--- config.mk ---
export PLATFORM = asap7
export DESIGN_NAME = conv_core_kxk_seq
export DESIGN_NICKNAME = d
export VERILOG_FILES = /design/src/rtl/conv_pkg.sv /design/src/rtl/conv_mac.sv /design/src/rtl/conv_core_kxk_seq.sv
export SDC_FILE = /design/constraint.sdc
export NUM_CORES = 2
export LEC_CHECK = 0
export BUFFER_PORTS_ARGS = -buffer_cell BUFx4_ASAP7_75t_R
export CAP_MARGIN = 20
export CORE_MARGIN = 1
export CORE_UTILIZATION = 55
export CORNER = TC
export CTS_CLUSTER_SIZE = 25
export DETAILED_ROUTE_END_ITERATION = 10
export PLACE_DENSITY_LB_ADDON = 0.15
export SYNTH_ARGS = -nofsm -noshare
export SYNTH_HDL_FRONTEND = slang
export SYNTH_HIERARCHICAL = 1
export SYNTH_MINIMUM_KEEP_SIZE = 0
export SYNTH_SLANG_ARGS = --single-unit
--- constraint.sdc ---
# times in ps, capacitances in fF
create_clock -name clk -period 1196 [get_ports clk]
set_input_delay 0 -clock clk [delete_from_list [all_inputs] [get_ports clk]]
set_output_delay 0 -clock clk [all_outputs]
set_load 2 [all_outputs]
--- src/rtl/conv_pkg.sv ---
// Shared types and helpers for the sequential convolution cores.
package conv_pkg;

    typedef enum logic [1:0] {IDLE, MAC, NORM, HOLD} state_t;

    // Accumulator wide enough that K*K full-width products never wrap.
    function automatic int acc_w(input int k, input int w);
        return 2 * w + $clog2(k * k + 1) + 1;
    endfunction

    // Clamp a sign-extended value into the signed range of a w-bit result.
    function automatic logic signed [127:0] sat_w(input logic signed [127:0] v, input int w);
        logic signed [127:0] hi;
        logic signed [127:0] lo;
        hi = (128'sd1 <<< (w - 1)) - 128'sd1;
        lo = -(128'sd1 <<< (w - 1));
        if (v > hi)
            return hi;
        else if (v < lo)
            return lo;
        else
            return v;
    endfunction

endpackage

--- src/rtl/conv_mac.sv ---
// Single signed multiply-accumulate with synchronous clear.
module conv_mac #(
    parameter int DATA_WIDTH = 16,
    parameter int ACC_W      = 37
) (
    input  logic                    clk,
    input  logic                    rst,
    input  logic                    clear,
    input  logic                    en,
    input  logic [DATA_WIDTH-1:0]   a,
    input  logic [DATA_WIDTH-1:0]   b,
    output logic signed [ACC_W-1:0] acc
);

    logic signed [2*DATA_WIDTH-1:0] prod;
    logic signed [ACC_W-1:0]        prod_ext;

    assign prod     = $signed(a) * $signed(b);
    assign prod_ext = $signed({{(ACC_W - 2 * DATA_WIDTH){prod[2*DATA_WIDTH-1]}}, prod});

    always_ff @(posedge clk) begin
        if (rst || clear)
            acc <= '0;
        else if (en)
            acc <= acc + prod_ext;
    end

endmodule

--- src/rtl/conv_core_kxk_seq.sv ---
// K x K convolution core with one time-multiplexed MAC and valid/ready on both sides.
// Optional build macro CONV_RELU_EN clamps negative results to zero.
module conv_core_kxk_seq
    import conv_pkg::*;
#(
    parameter int KERNEL     = 3,
    parameter int DATA_WIDTH = 16,
    parameter int FRAC_BITS  = 8
) (
    input  logic                                 clk,
    input  logic                                 rst,
    input  logic                                 Valid_In,
    output logic                                 Ready_In,
    input  logic [KERNEL*KERNEL*DATA_WIDTH-1:0]  Data_In,
    input  logic [KERNEL*KERNEL*DATA_WIDTH-1:0]  Kernel_In,
    input  logic [DATA_WIDTH-1:0]                Bias,
    output logic [DATA_WIDTH-1:0]                Data_Out,
    output logic                                 Valid_Out,
    input  logic                                 Ready_Out
);

    localparam int TAPS  = KERNEL * KERNEL;
    localparam int W     = DATA_WIDTH;
    localparam int ACC_W = acc_w(KERNEL, DATA_WIDTH);
    localparam int NW    = ACC_W + 1;
    localparam int CW    = $clog2(TAPS + 1);
    localparam logic [NW-1:0] RND = NW'((64'd1 << FRAC_BITS) >> 1);

    state_t                  state, state_nx;
    logic [TAPS-1:0][W-1:0]  pix, wgt;
    logic [W-1:0]            bias_q;
    logic [CW-1:0]           cnt;
    logic signed [ACC_W-1:0] acc;
    logic                    accept;

    logic signed [NW-1:0]    sum, shr;
    logic signed [127:0]     wide;
    logic [W-1:0]            sat_val, norm_val;

    assign Ready_In = (state == IDLE);
    assign accept   = Ready_In && Valid_In;

    always_ff @(posedge clk) begin
        if (rst)
            state <= IDLE;
        else
            state <= state_nx;
    end

    always_comb begin
        state_nx = state;
        case (state)
            IDLE: if (Valid_In) state_nx = MAC;
            MAC:  if (cnt == CW'(TAPS - 1)) state_nx = NORM;
            NORM: state_nx = HOLD;
            HOLD: if (Ready_Out) state_nx = IDLE;
            default: state_nx = IDLE;
        endcase
    end

    conv_mac #(.DATA_WIDTH(W), .ACC_W(ACC_W)) u_mac (
        .clk   (clk),
        .rst   (rst),
        .clear (accept),
        .en    (state == MAC),
        .a     (pix[cnt]),
        .b     (wgt[cnt]),
        .acc   (acc)
    );

    // Bias is aligned to the product's 2*FRAC_BITS scale before rounding back down.
    always_comb begin
        sum      = $signed({acc[ACC_W-1], acc})
                 + $signed({{(NW - W){bias_q[W-1]}}, bias_q} << FRAC_BITS)
                 + $signed(RND);
        shr      = sum >>> FRAC_BITS;
        wide     = $signed({{(128 - NW){shr[NW-1]}}, shr});
        sat_val  = W'(sat_w(wide, W));
        norm_val = sat_val;
`ifdef CONV_RELU_EN
        if (sat_val[W-1])
            norm_val = '0;
`endif
    end

    always_ff @(posedge clk) begin
        if (rst) begin
            pix       <= '0;
            wgt       <= '0;
            bias_q    <= '0;
            cnt       <= '0;
            Data_Out  <= '0;
            Valid_Out <= 1'b0;
        end else begin
            case (state)
                IDLE: if (accept) begin
                    pix    <= Data_In;
                    wgt    <= Kernel_In;
                    bias_q <= Bias;
                    cnt    <= '0;
                end
                MAC:  cnt <= cnt + 1'b1;
                NORM: begin
                    Data_Out  <= norm_val;
                    Valid_Out <= 1'b1;
                end
                HOLD: if (Ready_Out) Valid_Out <= 1'b0;
                default: ;
            endcase
        end
    end

endmodule

==> impl_metrics.csv <==
group,metric,value,unit
outcome,status,"complete, but fails checks",
setup_path,crit_path_max_fanout,47,
place,hpwl,8050,um
place,post_dp_cell_area,476,um^2
grt,overflow,0,
synth,syn-cell-area,446,um^2
floorplan,core_area,805,um^2
sta,rsz0062_at_grt,"yes",
synth,syn_avg_cell_area,0.119,um^2
place,finalWeightedCongestion,0.597,
grt,grt_pass1_vias,34200,
floorplan,rows,105,
sta,worst_hold_slack,5.03,ps
layout,area_delta_synth_final,29.3,%
route,via_count,39500,
sta,fin_crit,1174,ps
grt,grt_usage,14.6,%
power,fin_total_pwr,3.58,mW
cts,cts_made_buffers,22,
sta,period_share,98.2,%
cts,clock_latency,100,ps
cts,cts_tree,"done",
place,detailedPlace.worstSlack,24.2,ps
sta,slew_violations,47,
grt,grt_pass1_wl,17700,um
power,powerDensity,6210,nW/um^2
cts,clkSlewWorstSetupHoldPaths,19,ps
route,route.detailed.drc,0,
setup_path,slowest_stage,"DFFHQNx3",
floorplan,ios,326,
power,ir_drop,6.11,mV
cts,cts_sinks,364,
setup_path,critPathKind,"reg -> reg",
sta,fin_skew,12.9,ps
route,dr.first_iter.drc_count,1163,
floorplan,chipWidth,30.5,um
setup_path,cp_data_required_time,1289,ps
layout,nNetsFinal,5764,
sta,setup_slack,21.6,ps
layout,mostFrequentLayoutCells,"1233 x BUFx2, 714 x INVx1, 477 x OA211x2, 381 x NAND2x1, 362 x DFFHQNx1",
sta,finalSetupTns,0,ps
grt,grt_max_degree,223,
power,p_leak,517,nW
place,portBuffers,325,
place,numPlacedInstances,4157,
cts,cts-root-buf,"BUFx8",
layout,design_area,577,um^2
floorplan,initial_core_util,55.4,%
sta,hold_viol,0,
layout,drive_gt1_share,57.9,%
layout,post-route-util,71.6,%
layout,antenna_cells,0,
setup_path,end_kind,"flip-flop",
run,maxCapViolations,0,
cts,cts_max_level,1,
sta,max_freq,0.852,GHz
setup_path,critPathArrivalTime,1268,ps
setup_path,max_stage_delay,89,ps
sta,setup_viol,0,
sta,max_slew_margin,-11.2,%
floorplan,die_h,30.5,um
route,avgRoutedWirePerCell,2.38,um
synth,synth_warnings,33,
outcome,failed_checks,"slew limit",
route,via_per_inst,7.25,
hold_path,hold_path.class,"in -> reg",
synth,synth_cells,3747,
route,dr.pass1.iters,5,
route,ant_nets,0,
route,totalWireLength,12900,um
layout,finalNonFillerCells,5442,
cts,cts_buffer_depth,3,
layout,mostFrequentLayoutCell,"BUFx2",
floorplan,die_area,929,um^2
setup_path,setup.worst_path.start_class,"flip-flop",
synth,synth_nets,4348,
sta,tightest_slew,356,ps
-- per-layer routing --
metal	vias up	wire length, um	track usage (%)
M1	14200	-	-
M2	21600	4090	33.4
M3	3209	6950	32.0
M4	447	1410	2.86
M5	0	483	2.26
M6	0	0	0
M7	-	0	0
-- registers in the layout (all words and copies together) (netlist names) --
signal	cells
pix	144
wgt	144
u_mac/acc	37
Data_Out	16
bias_q	16
cnt	4
state	2
Valid_Out	1
-- worst max-delay path, delay by kind of cell, from the launching register on --
| family | cells | cell delay (ps) |
|---|---|---|
| simple gates | 3 | 81 |
| buf+inv | 4 | 157 |
| xor+xnor | 6 | 212 |
| fa+ha+maj | 7 | 300 |
| flops | 1 | 89 |
| compound gates | 9 | 290 |
-- path summary, 6_finish.rpt --
check                  end         start  cells past startpoint  slack (ps)
max          u_mac/acc[36]        cnt[0]                     29          22
min                pix[13]   Data_In[13]                      6           5
min reg2reg   Data_Out[12]  Data_Out[12]                      1          62
max reg2reg  u_mac/acc[36]        cnt[0]                     29          22
-- power by group --
part	switching (mW)	internal [mW]	leakage (nW)
Combinational	1.45	1.42	422
Sequential	0.0281	0.408	82.3
Clock	0.142	0.138	12.8
Total	1.62	1.96	517
-- cell type report --
cell class / count / area, um^2
multi-input cells: 2410 / 290
fillers: 3659 / 228
repair buffers: 1645 / 133
clock inverters: 6 / 1.17
flip-flops and latches: 364 / 106
clock buffers: 34 / 7.84
inverters: 720 / 31.6
well taps: 263 / 7.67
-- repair_timing --
item                                   CTS  global route
setup buffers                            0            16
setup endpoints to repair                0             3
endpoints found under the hold margin  329           309
resized for setup                        0             7
hold buffers                           841           386
Note: power is estimated with default switching activity, not from simulation.
